### src/rtl/unpool.sv
// rtl/unpool.sv - ready/valid burst replicator (nearest-neighbour upsample / max-unpool)
// Define UNPOOL_ZERO_FILL_EN for max-unpool mode: only the first copy of a burst carries the value.
module unpool #(
   parameter int NUM_WIDTH = 16,
   parameter int CNT_WIDTH = 8
) (
   input  logic                 clk,
   input  logic                 rst_n,
   input  logic [CNT_WIDTH-1:0] cfg_repeat,
   input  logic [NUM_WIDTH-1:0] up_data,
   input  logic                 up_valid,
   output logic                 up_ready,
   output logic [NUM_WIDTH-1:0] dn_data,
   output logic                 dn_valid,
   input  logic                 dn_ready,
   output logic                 dn_last,
   output logic                 busy
);

   typedef enum logic {IDLE, EMIT} state_t;

   state_t               state, state_nxt;
   logic [NUM_WIDTH-1:0] hold;
   logic [CNT_WIDTH-1:0] count;
   logic                 up_fire, dn_fire;

   assign up_fire = up_valid & up_ready;
   assign dn_fire = dn_valid & dn_ready;

   // dn_ready -> up_ready is the only combinational path; it enables zero-bubble bursts.
   always_comb begin
      state_nxt = state;
      up_ready  = 1'b0;
      dn_valid  = 1'b0;
      dn_last   = 1'b0;
      busy      = 1'b0;
      case (state)
         IDLE: begin
            up_ready = rst_n;
            if (up_valid) state_nxt = EMIT;
         end
         EMIT: begin
            dn_valid = 1'b1;
            busy     = 1'b1;
            dn_last  = (count == CNT_WIDTH'(1));
            if (count == CNT_WIDTH'(1) && dn_ready) begin
               up_ready = rst_n;
               if (!up_valid) state_nxt = IDLE;
            end
         end
         default: state_nxt = IDLE;
      endcase
   end

   always_ff @(posedge clk or negedge rst_n) begin
      if (!rst_n) begin
         state <= IDLE;
         hold  <= '0;
         count <= '0;
      end else begin
         state <= state_nxt;
         if (up_fire) begin
            hold  <= up_data;
            count <= (cfg_repeat == '0) ? CNT_WIDTH'(1) : cfg_repeat;
         end else if (dn_fire && count != '0) begin
            count <= count - CNT_WIDTH'(1);
         end
      end
   end

`ifdef UNPOOL_ZERO_FILL_EN
   logic first;

   always_ff @(posedge clk or negedge rst_n) begin
      if (!rst_n)       first <= 1'b0;
      else if (up_fire) first <= 1'b1;
      else if (dn_fire) first <= 1'b0;
   end

   assign dn_data = first ? hold : '0;
`else
   assign dn_data = hold;
`endif

endmodule

### config.mk
export PLATFORM = asap7
export DESIGN_NAME = unpool
export DESIGN_NICKNAME = d
export VERILOG_FILES = /design/src/rtl/unpool.sv
export SDC_FILE = /design/constraint.sdc
export NUM_CORES = 1
export LEC_CHECK = 0
export ABC_AREA = 0
export BUFFER_PORTS_ARGS = -buffer_cell BUFx2_ASAP7_75t_R
export CORE_ASPECT_RATIO = 0.8
export CORE_MARGIN = 2.5
export CORE_UTILIZATION = 52
export CORNER = BC
export CTS_CLUSTER_SIZE = 30
export DETAILED_ROUTE_END_ITERATION = 10
export PLACE_DENSITY = 0.77
export SETUP_SLACK_MARGIN = 30.0
export SYNTH_ARGS = -nofsm -noshare
export SYNTH_HDL_FRONTEND = slang
export SYNTH_SLANG_ARGS = --single-unit
### constraint.sdc
# times in ps, capacitances in fF
create_clock -name clk -period 275 [get_ports clk]
set_input_delay 68.75 -clock clk [delete_from_list [all_inputs] [get_ports clk]]
set_output_delay 68.75 -clock clk [all_outputs]
set_load 5 [all_outputs]
[Word level (Yosys, flattened, before mapping)]
Index checks and enable logic that the tools add are counted.
Word-level totals
  register bits after elaboration: 25
  bits in latches: 0
  bits in writable memories: 0
  ROM bits: 0
  input port bits: 28
  output and inout port bits: 20
  word-level logic and storage cells: 23
  memories kept: 0
Cells by class
  add/sub/neg operators: 1
  multipliers: 0
  div/mod/pow operators: 0
  $lt $le $gt $ge: 0
  eq/ne operators: 1
  shifts and indexed selects: 0
  mux-type cells: 10
  bitwise operators: 3
  reduce and logical (&&, ||, !) cells: 5
Operators with widths (number)
  $mux W8: 3
  $eq A8 B1 Y1 const B: 1
  $logic_not A8 Y1: 1
  $reduce_bool A8 Y1: 1
  $sub A8 B1 Y8 const B: 1
  $mux W1: 5
  $pmux W1 S2: 2
  $and A1 B1 Y1: 2
  $logic_and A1 B1 Y1: 2
  $reduce_bool A2 Y1: 1
  $not A1 Y1: 1

[Logic depth before layout (Yosys ltp)]
Gate-level depths: netlist of the first run.
  depth in word-level cells: 6
  mapped depth: 7
  gate-level depth less buffers: 4

[Least setup slack after synthesis of the first run]
No wires, ideal clock.
  path type: reg2out
  start point: register count[6]
  end point: output port up_ready
  data arrival time: 164.4 ps
  data required time: 206.2 ps
  setup slack: 41.9 ps
  cell stages (with the launch flop): 6
  buffers on the path: 2
  path through: DFFASRHQNx1 > AND4x2 > AND4x1 > BUFx6f > BUFx3 > OA21x2
Between the ends
  cells in the longest elaborated chain, start to end: 4
Ends and longest elaborated chain
  start, declared: RTL line 24  | logic [CNT_WIDTH-1:0] count;
  start signal, assigned: RTL line 64  | count <= (cfg_repeat == '0) ? CNT_WIDTH'(1) : cfg_repeat;
  start signal, assigned: RTL line 66  | count <= count - CNT_WIDTH'(1);
  $eq A8 B1 Y1: RTL line 46  | if (count == CNT_WIDTH'(1) && dn_ready) begin
  $logic_and A1 B1 Y1: RTL line 46
  $mux W1: RTL line 46
  $pmux W1 S2: RTL line 37  | case (state)
  end, declared: RTL line 12  | output logic up_ready,
Every way passes these cells.

[Worst setup path in the final report of the first run]
  start point: register count[5]
  end point: output port up_ready
The elaborated chain is that of the path after synthesis.

==> impl_metrics.env, run 1 <==
export IMPL_run_status="complete, no violations"
export IMPL_place_congestion=0.540
export IMPL_ys_async_sr_fraction=1.00
export IMPL_cts_sinks=25
export IMPL_clk_pin_slew_ps=29
export IMPL_slew_viol_final=0
export IMPL_syn_area_sq_um=21.1
export IMPL_fin_nets=252
export IMPL_critPathTopFamily="simple AND/OR/NAND/NOR gates"
export IMPL_dr_first_iter_drc_count=57
export IMPL_p_leak_nw=15.2
export IMPL_path_cells="AND4x2 > AND4x1 > OA21x2 > BUFx6f"
export IMPL_row_count=20
export IMPL_netlist_cell_type_count=25
export IMPL_period_needed_ps=244
export IMPL_final_hold_viol_count=0
export IMPL_areaGrowthSynthToFinish_pct=28.7
export IMPL_viasPerCell=6.44
export IMPL_drv_cap=0
export IMPL_syn_area_per_cell_sq_um=0.144
export IMPL_synth_area_top_cells="DFFASRHQNx1 45%, OA211x2 13%, AO21x1 7.0%"
export IMPL_grt_pass1_vias=1568
export IMPL_cts_htree_levels=1
export IMPL_tns_ps=0
export IMPL_fmax_mhz=4100
export IMPL_die_x_microns=12.1
export IMPL_worstMarginPinSlew_ps=58.5
export IMPL_slowest_delay_ps=48
export IMPL_detail_route_wl_per_cell_microns=1.93
export IMPL_fin_area_sq_um=27.2
export IMPL_io_buffers=47
export IMPL_cp_end_kind="primary output"
export IMPL_gr_usage_all_layers=0.0467
export IMPL_cp_max_fo=4
export IMPL_synth_most_common_cell="INVx1"
export IMPL_setup_worst_path_class="flip-flop to primary output"
export IMPL_setup_violations=0
export IMPL_num_vias=1695
export IMPL_syn_inst=147
export IMPL_core_area_sq_um=38.2
export IMPL_insertion_delay_ps=36
export IMPL_die_area_sq_um=130
export IMPL_dr_pass1_iters=4
export IMPL_ff2ff_path_depth=7
export IMPL_start_util=0.553
export IMPL_synthFlopType="DFFASRHQNx1"
export IMPL_grt_max_degree=30
export IMPL_grt_ovfl_total=0
export IMPL_crit_start="count[5]"
export IMPL_num_io_pins=48
export IMPL_required_ps=206
export IMPL_p_per_area_nw_per_um2=12400
export IMPL_fp_dieH_microns=10.7
export IMPL_crit_buf_inv=1
export IMPL_crit_cells=4
export IMPL_rsz0062_at_grt="true"
export IMPL_slew_headroom=0.817
export IMPL_netlist_top_cells_count="26 x INVx1, 25 x DFFASRHQNx1, 24 x OA211x2"
export IMPL_ys_warn_count=1
export IMPL_fin_skew_ps=3.28
export IMPL_clockBufferDepth=2
export IMPL_dp_hpwl_microns=405
export IMPL_numCtsBuffers=3
export IMPL_ir_drop_mv=3.42
export IMPL_synth_seq_cells=25
export IMPL_cts_root_buffer="BUFx2"
export IMPL_rr_startpoint="count[0]"
export IMPL_synth_top_area_cell="DFFASRHQNx1"
export IMPL_place_area_sq_um=26.1
export IMPL_cts_tree="built"
export IMPL_cp_start_kind="flip-flop"
export IMPL_drc=0
export IMPL_r2r_slack_ps=44
export IMPL_wl_microns=507
export IMPL_yosys_area_top_type_share=0.449
export IMPL_fillers=195
export IMPL_antenna_left=0
export IMPL_hold_class="primary input to asynchronous set/reset pin"
export IMPL_fin_crit_sh=0.887
export IMPL_crit_path_top_delay_cell="DFFASRHQNx1"
export IMPL_grt_pass1_wl_microns=784
export IMPL_antenna_cells=0
export IMPL_layout_drive_gt1_share=0.471
export IMPL_synth_yosys_seq_area_share=0.449
export IMPL_cp_data_arrival_time_ps=175
final timing paths:
path                         endpoint
min                        dn_data[4]
max in group asynchronous  dn_data[6]
max                          up_ready
max reg2reg                dn_data[8]
min in group clk                state
min reg2reg                dn_data[8]
through the flow:
| stage | setup WS, ps | std cells | total power, mW | hold WS (ps) | utilization |
|---|---|---|---|---|---|
| finish | 31.0 | 263 | 0.338 | 34.2 | 0.711 |
| global route | 24.6 | 263 | 0.348 | 31.2 | 0.711 |
| CTS | 29.1 | 262 | 0.336 | 34.7 | 0.707 |
| detailed placement | 45.8 | 251 | 0.253 | 39.8 | 0.683 |
| global placement | 47.6 | 251 | 0.250 | 39.5 | 0.683 |
| floorplan | 41.9 | 171 | 0.234 | 38.0 | - |
where the power goes:
part           switching, mW  leakage, nW  total (mW)  internal [mW]
sequential            0.0133         2.73       0.137          0.124
clock                 0.0395        0.174      0.0591         0.0196
combinational         0.0652         12.3       0.141         0.0762
total                  0.118         15.2       0.338          0.220
area by class of cell:
cell class | instances | area (sq um) | share of cell area
Clock buffer | 4 | 0.292 | 0.0107
Inverter | 26 | 1.14 | 0.0419
Multi-Input combinational cell | 83 | 9.29 | 0.342
Tie cell | 25 | 1.09 | 0.0403
Tap cell | 40 | 1.17 | 0.0429
Sequential cell | 25 | 9.48 | 0.349
Timing Repair Buffer | 60 | 4.71 | 0.173
flip-flops by register name, summed over array words and instances (netlist names):
register  cells
dn_data      16
count         8
state         1
cells in the final DEF (no fill, tap or decap), drive strengths merged, types with 3 or more instances in the layout:
cell type	synthesis	layout
AO21	21	21
OR3	4	4
OA21	3	3
AOI21	3	3
AND4	4	4
OA211	24	24
OAI21	4	4
AND2	3	3
DFFASRHQN	25	25
BUF	12	64
TIEHI	1	25
AO31	4	4
INV	26	26
cells by family (layout without fill, tap and decap cells):
family,Yosys count,in the layout,synth area share
AND/OR/NAND/NOR,22,22,0.105
other,1,25,0.00207
XOR/XNOR,2,2,0.0152
AO/OA/AOI/OAI,59,59,0.320
flip-flops,25,25,0.449
buffers and inverters,38,90,0.109
repair_timing:
item,CTS,global route
setup buffers,7,1
setup endpoints to repair,2,2
pin swaps,0,2
endpoints found under the hold margin,0,0
hold buffers,0,0
resized for setup,2,2
layer usage:
layer  up-vias  share of wire  routed length (microns)  track usage
M1         646              -                        -            -
M2         893           0.34                      174       0.0947
M3         128           0.43                      220       0.0814
M4          28           0.15                       78       0.0356
M5           0          0.067                       34       0.0192
M6           0              0                        0            0
M7           -              0                        0            0
No activity file was read; power rests on OpenSTA's default activity.
==> run 2: changes to the inputs <==
==> constraint.sdc (replaced) <==
# times in ps, capacitances in fF
create_clock -name clk -period 260 [get_ports clk]
set_input_delay 65 -clock clk [delete_from_list [all_inputs] [get_ports clk]]
set_output_delay 65 -clock clk [all_outputs]
set_load 5 [all_outputs]
==> impl_metrics.env, run 2 (synthesis results as in run 1) <==
export IMPL_run_status="complete, no violations"
export IMPL_fp_dieH_microns=10.7
export IMPL_fmax_mhz=4160
export IMPL_hold_class="primary input to asynchronous set/reset pin"
export IMPL_p_per_area_nw_per_um2=13100
export IMPL_slew_viol_final=0
export IMPL_period_needed_ps=240
export IMPL_core_area_sq_um=38.2
export IMPL_grt_ovfl_total=0
export IMPL_path_cells="AND4x2 > AND2x2 > AND3x1 > BUFx3"
export IMPL_fillers=198
export IMPL_grt_pass1_vias=1605
export IMPL_cp_data_arrival_time_ps=175
export IMPL_slew_headroom=0.828
export IMPL_m4_length_microns=101
export IMPL_insertion_delay_ps=37
export IMPL_cts_tree="built"
export IMPL_clk_pin_slew_ps=31
export IMPL_crit_start="count[5]"
export IMPL_fin_skew_ps=3.83
export IMPL_fin_nets=254
export IMPL_cts_sinks=25
export IMPL_cts_htree_levels=1
export IMPL_dr_first_iter_drc_count=39
export IMPL_numCtsBuffers=3
export IMPL_die_area_sq_um=130
export IMPL_ir_drop_mv=3.78
export IMPL_die_x_microns=12.1
export IMPL_dp_hpwl_microns=403
export IMPL_crit_path_top_delay_cell="DFFASRHQNx1"
export IMPL_io_buffers=47
export IMPL_tns_ps=0
export IMPL_layout_drive_gt1_share=0.476
export IMPL_setup_worst_path_class="flip-flop to primary output"
export IMPL_slowest_delay_ps=48
export IMPL_wl_m3_microns=228
export IMPL_largest_register_ff_count=16
export IMPL_num_vias=1758
export IMPL_wl_m2_microns=154
export IMPL_place_congestion=0.521
export IMPL_grt_pass1_wl_microns=811
export IMPL_cp_start_kind="flip-flop"
export IMPL_grt_max_degree=30
export IMPL_hold_ws_ps=21.2
export IMPL_rr_endpoint="count[6]"
export IMPL_start_util=0.553
export IMPL_setup_violations=0
export IMPL_crit_path_end="dn_last"
export IMPL_final_common_cell="BUFx2"
export IMPL_required_ps=195
export IMPL_drc=0
export IMPL_final_hold_viol_count=0
export IMPL_cp_max_fo=6
export IMPL_clockBufferDepth=2
export IMPL_viasPerCell=6.63
export IMPL_ff2ff_path_depth=6
export IMPL_gr_usage_all_layers=0.0484
export IMPL_fin_crit_sh=0.924
export IMPL_cts_root_buffer="BUFx2"
export IMPL_rr_startpoint="count[5]"
export IMPL_detail_route_wl_per_cell_microns=1.98
export IMPL_p_leak_nw=15.2
export IMPL_num_io_pins=48
export IMPL_antenna_cells=0
export IMPL_cp_end_kind="primary output"
export IMPL_final_cell_mix="49 x BUFx2, 26 x INVx1, 25 x DFFASRHQNx1, 25 x TIEHIx1, 24 x OA211x2"
export IMPL_antenna_left=0
export IMPL_row_count=20
export IMPL_rsz0062_at_grt="true"
export IMPL_wl_microns=524
export IMPL_drv_cap=0
export IMPL_areaGrowthSynthToFinish_pct=29.2
export IMPL_dr_pass1_iters=4
export IMPL_worstMarginPinSlew_ps=55.0
export IMPL_r2r_slack_ps=54
run 2: worst max-delay path, delay by kind of cell (launching register included):
| family | cells | cell delay, ps |
|---|---|---|
| DFF | 1 | 48 |
| and+or+nand+nor | 3 | 71 |
| buffers and inverters | 1 | 17 |
run 2: through the flow:
| step | power (mW) | worst slack [ps] | area (sq um) | cells | util |
|---|---|---|---|---|---|
| 4_1_cts | 0.353 | 21.8 | 27.1 | 263 | 0.710 |
| 3_5_place_dp | 0.268 | 46.9 | 26.1 | 252 | 0.684 |
| 6_report | 0.356 | 19.9 | 27.3 | 265 | 0.714 |
| 3_3_place_gp | 0.266 | 49.3 | 26.1 | 252 | 0.684 |
| 5_1_grt | 0.368 | 15.1 | 27.3 | 265 | 0.714 |
| 2_1_floorplan | 0.248 | 30.6 | 22.2 | 171 | - |
run 2: layout make-up:
cell class / count / area, sq um / area share
flip-flops and latches: 25 / 9.48 / 0.347
well taps: 40 / 1.17 / 0.0428
repair buffers: 62 / 4.83 / 0.177
clock buffers: 4 / 0.292 / 0.0107
inverters: 26 / 1.14 / 0.0417
tie cells: 25 / 1.09 / 0.0401
multi-input cells: 83 / 9.29 / 0.340
run 2: report_power, final:
part           switching (mW)  internal (mW)
sequential             0.0125          0.131
clock                  0.0422         0.0207
combinational          0.0669         0.0828
total                   0.122          0.235
run 2: worst min path at each step:
stage | start | to | slack (ps) | cells after the start
2_1_floorplan | dn_data[8] | dn_data[8] | 38 | 1
3_3_place_gp | dn_data[8] | dn_data[8] | 39 | 1
3_5_place_dp | dn_data[8] | dn_data[8] | 41 | 1
4_1_cts | rst_n | count[5] | 22 | 1
5_1_grt | rst_n | count[5] | 19 | 1
6_report | rst_n | count[5] | 21 | 1
run 2: repair_timing:
item,CTS,global route
hold endpoints to repair,0,0
cloned,0,0
pin swaps,2,1
hold buffers,0,0
endpoints found under the setup margin,2,2
resized for setup,4,0
setup buffers,7,2
run 2: routing by layer:
metal  track usage  part of all wire  vias up
M5          0.0215             0.074        0
M3          0.0869              0.44      161
M1               -                 -      650
M7               0                 0        -
M4          0.0408              0.19       30
M6               0                 0        0
M2          0.0909              0.29      917
==> run 3: changes to the inputs <==
--- a/config.mk
+++ b/config.mk
@@ -7,7 +7,7 @@
 export LEC_CHECK = 0
 export ABC_AREA = 0
 export BUFFER_PORTS_ARGS = -buffer_cell BUFx2_ASAP7_75t_R
-export CORE_ASPECT_RATIO = 0.8
+export CORE_ASPECT_RATIO = 1.2
 export CORE_MARGIN = 2.5
 export CORE_UTILIZATION = 52
 export CORNER = BC
==> impl_metrics.env, run 3 (synthesis results as in run 1) <==
export IMPL_drc=0
export IMPL_wl_microns=519
export IMPL_layout_drive_gt1_share=0.471
export IMPL_setup_slack_ps=20.1
export IMPL_areaGrowthSynthToFinish_pct=29.8
export IMPL_cts_sinks=25
export IMPL_final_hold_viol_count=0
export IMPL_fmax_mhz=4170
export IMPL_num_io_pins=48
export IMPL_ff2ff_path_depth=6
export IMPL_worstMarginPinSlew_ps=53.0
export IMPL_cp_end_kind="primary output"
export IMPL_crit_buf_inv=1
export IMPL_detail_route_wl_per_cell_microns=1.90
export IMPL_insertion_delay_ps=36
export IMPL_core_area_sq_um=39.0
export IMPL_numCtsBuffers=3
export IMPL_drv_cap=0
export IMPL_io_buffers=47
export IMPL_fin_nets=252
export IMPL_setup_worst_path_class="flip-flop to primary output"
export IMPL_die_area_sq_um=130
export IMPL_dr_first_iter_drc_count=27
export IMPL_grt_ovfl_total=0
export IMPL_cts_root_buffer="BUFx2"
export IMPL_grt_pass1_vias=1587
export IMPL_cp_max_fo=4
export IMPL_run_status="complete, no violations"
export IMPL_fin_skew_ps=3.34
export IMPL_rr_endpoint="dn_data[8]"
export IMPL_final_common_cell="BUFx2"
export IMPL_viasPerCell=6.33
export IMPL_start_util=0.541
export IMPL_largest_register_ff_count=16
export IMPL_cp_start_kind="flip-flop"
export IMPL_die_x_microns=10.8
export IMPL_required_ps=195
export IMPL_slew_headroom=0.835
export IMPL_place_area_sq_um=26.4
export IMPL_antenna_left=0
export IMPL_grt_max_degree=30
export IMPL_critPathTopFamily="simple AND/OR/NAND/NOR gates"
export IMPL_cts_tree="built"
export IMPL_antenna_cells=0
export IMPL_hold_class="primary input to asynchronous set/reset pin"
export IMPL_tns_ps=0
export IMPL_cp_data_arrival_time_ps=175
export IMPL_fp_dieH_microns=12.0
export IMPL_p_leak_nw=15.1
export IMPL_grt_pass1_wl_microns=811
export IMPL_gr_usage_all_layers=0.0488
export IMPL_dp_cells=262
export IMPL_final_cell_mix="49 x BUFx2, 26 x INVx1, 25 x DFFASRHQNx1, 25 x TIEHIx1, 24 x OA211x2"
export IMPL_path_cells="AND4x2 > AND4x1 > OA21x2 > BUFx6f"
export IMPL_num_vias=1728
export IMPL_fin_area_sq_um=27.4
export IMPL_crit_path_top_delay_cell="DFFASRHQNx1"
export IMPL_preCtsSetupSlack_ps=46.8
export IMPL_final_cells=273
export IMPL_hold_buffers=0
export IMPL_slew_viol_final=0
export IMPL_p_per_area_nw_per_um2=12900
export IMPL_p_total_mw=0.354
export IMPL_dp_hpwl_microns=420
export IMPL_row_count=25
export IMPL_slowest_delay_ps=48
export IMPL_place_congestion=0.513
export IMPL_r2r_slack_ps=60
export IMPL_ir_drop_mv=5.95
export IMPL_dr_pass1_iters=3
export IMPL_period_needed_ps=240
export IMPL_cts_htree_levels=1
export IMPL_fin_crit_sh=0.923
export IMPL_clockBufferDepth=2
export IMPL_clk_pin_slew_ps=30
export IMPL_setup_violations=0
export IMPL_rr_startpoint="count[4]"
export IMPL_rsz0062_at_grt="true"
## run 3: cell count changes in the layout (fill, tap and decap cells not counted), sizes merged
cell	delta
BUF	-2
## run 3: cell type report
cell class	count	area, sq um
tie cells	25	1.09
clock buffers	4	0.292
inverters	26	1.14
repair buffers	60	4.65
well taps	50	1.46
multi-input cells	83	9.29
fillers	228	11.6
flip-flops and latches	25	9.48
## run 3: how the worst max path moves through the flow
stage	to	cells past startpoint	startpoint	slack, ps
finish	up_ready	4	count[4]	20
global route	up_ready	4	count[4]	15
CTS	up_ready	4	count[4]	20
detailed placement	up_ready	4	count[6]	47
global placement	up_ready	4	count[6]	47
floorplan	up_ready	5	count[6]	31
## run 3: worst reg2reg max path, stage by stage (launching register included)
cell and delay, ps:
DFFASRHQNx1 48, AND4x2 31, AND4x1 27, BUFx3 31, OAI21x1 14, BUFx3 24, AOI21x1 13
## run 3: metrics by stage
stage          utilization  hold WS [ps]
4_1_cts              0.702          25.7
3_3_place_gp         0.677          39.3
2_1_floorplan            -          38.0
6_report             0.702          25.2
3_5_place_dp         0.677          40.4
5_1_grt              0.702          25.0
## run 3: repair_timing
item / 4_1_cts / 5_1_grt
setup endpoints to repair: 2 / 2
setup buffers: 7 / 0
pin swaps: 2 / 1
gates resized for setup: 4 / 0
## run 3: report_power, final
part	switching [mW]	total [mW]	leakage, nW	internal [mW]
registers	0.0122	0.143	2.73	0.131
logic	0.0670	0.148	12.2	0.0807
clock network	0.0417	0.0624	0.174	0.0207
total	0.121	0.354	15.1	0.233
## run 3: routing by layer
metal | vias to the layer above | track usage | wire length, microns
M7 | - | 0 | 0
M6 | 0 | 0 | 0
M5 | 0 | 0.0212 | 36
M4 | 29 | 0.0350 | 75
M3 | 120 | 0.0932 | 241
M2 | 933 | 0.0907 | 166
M1 | 646 | - | -
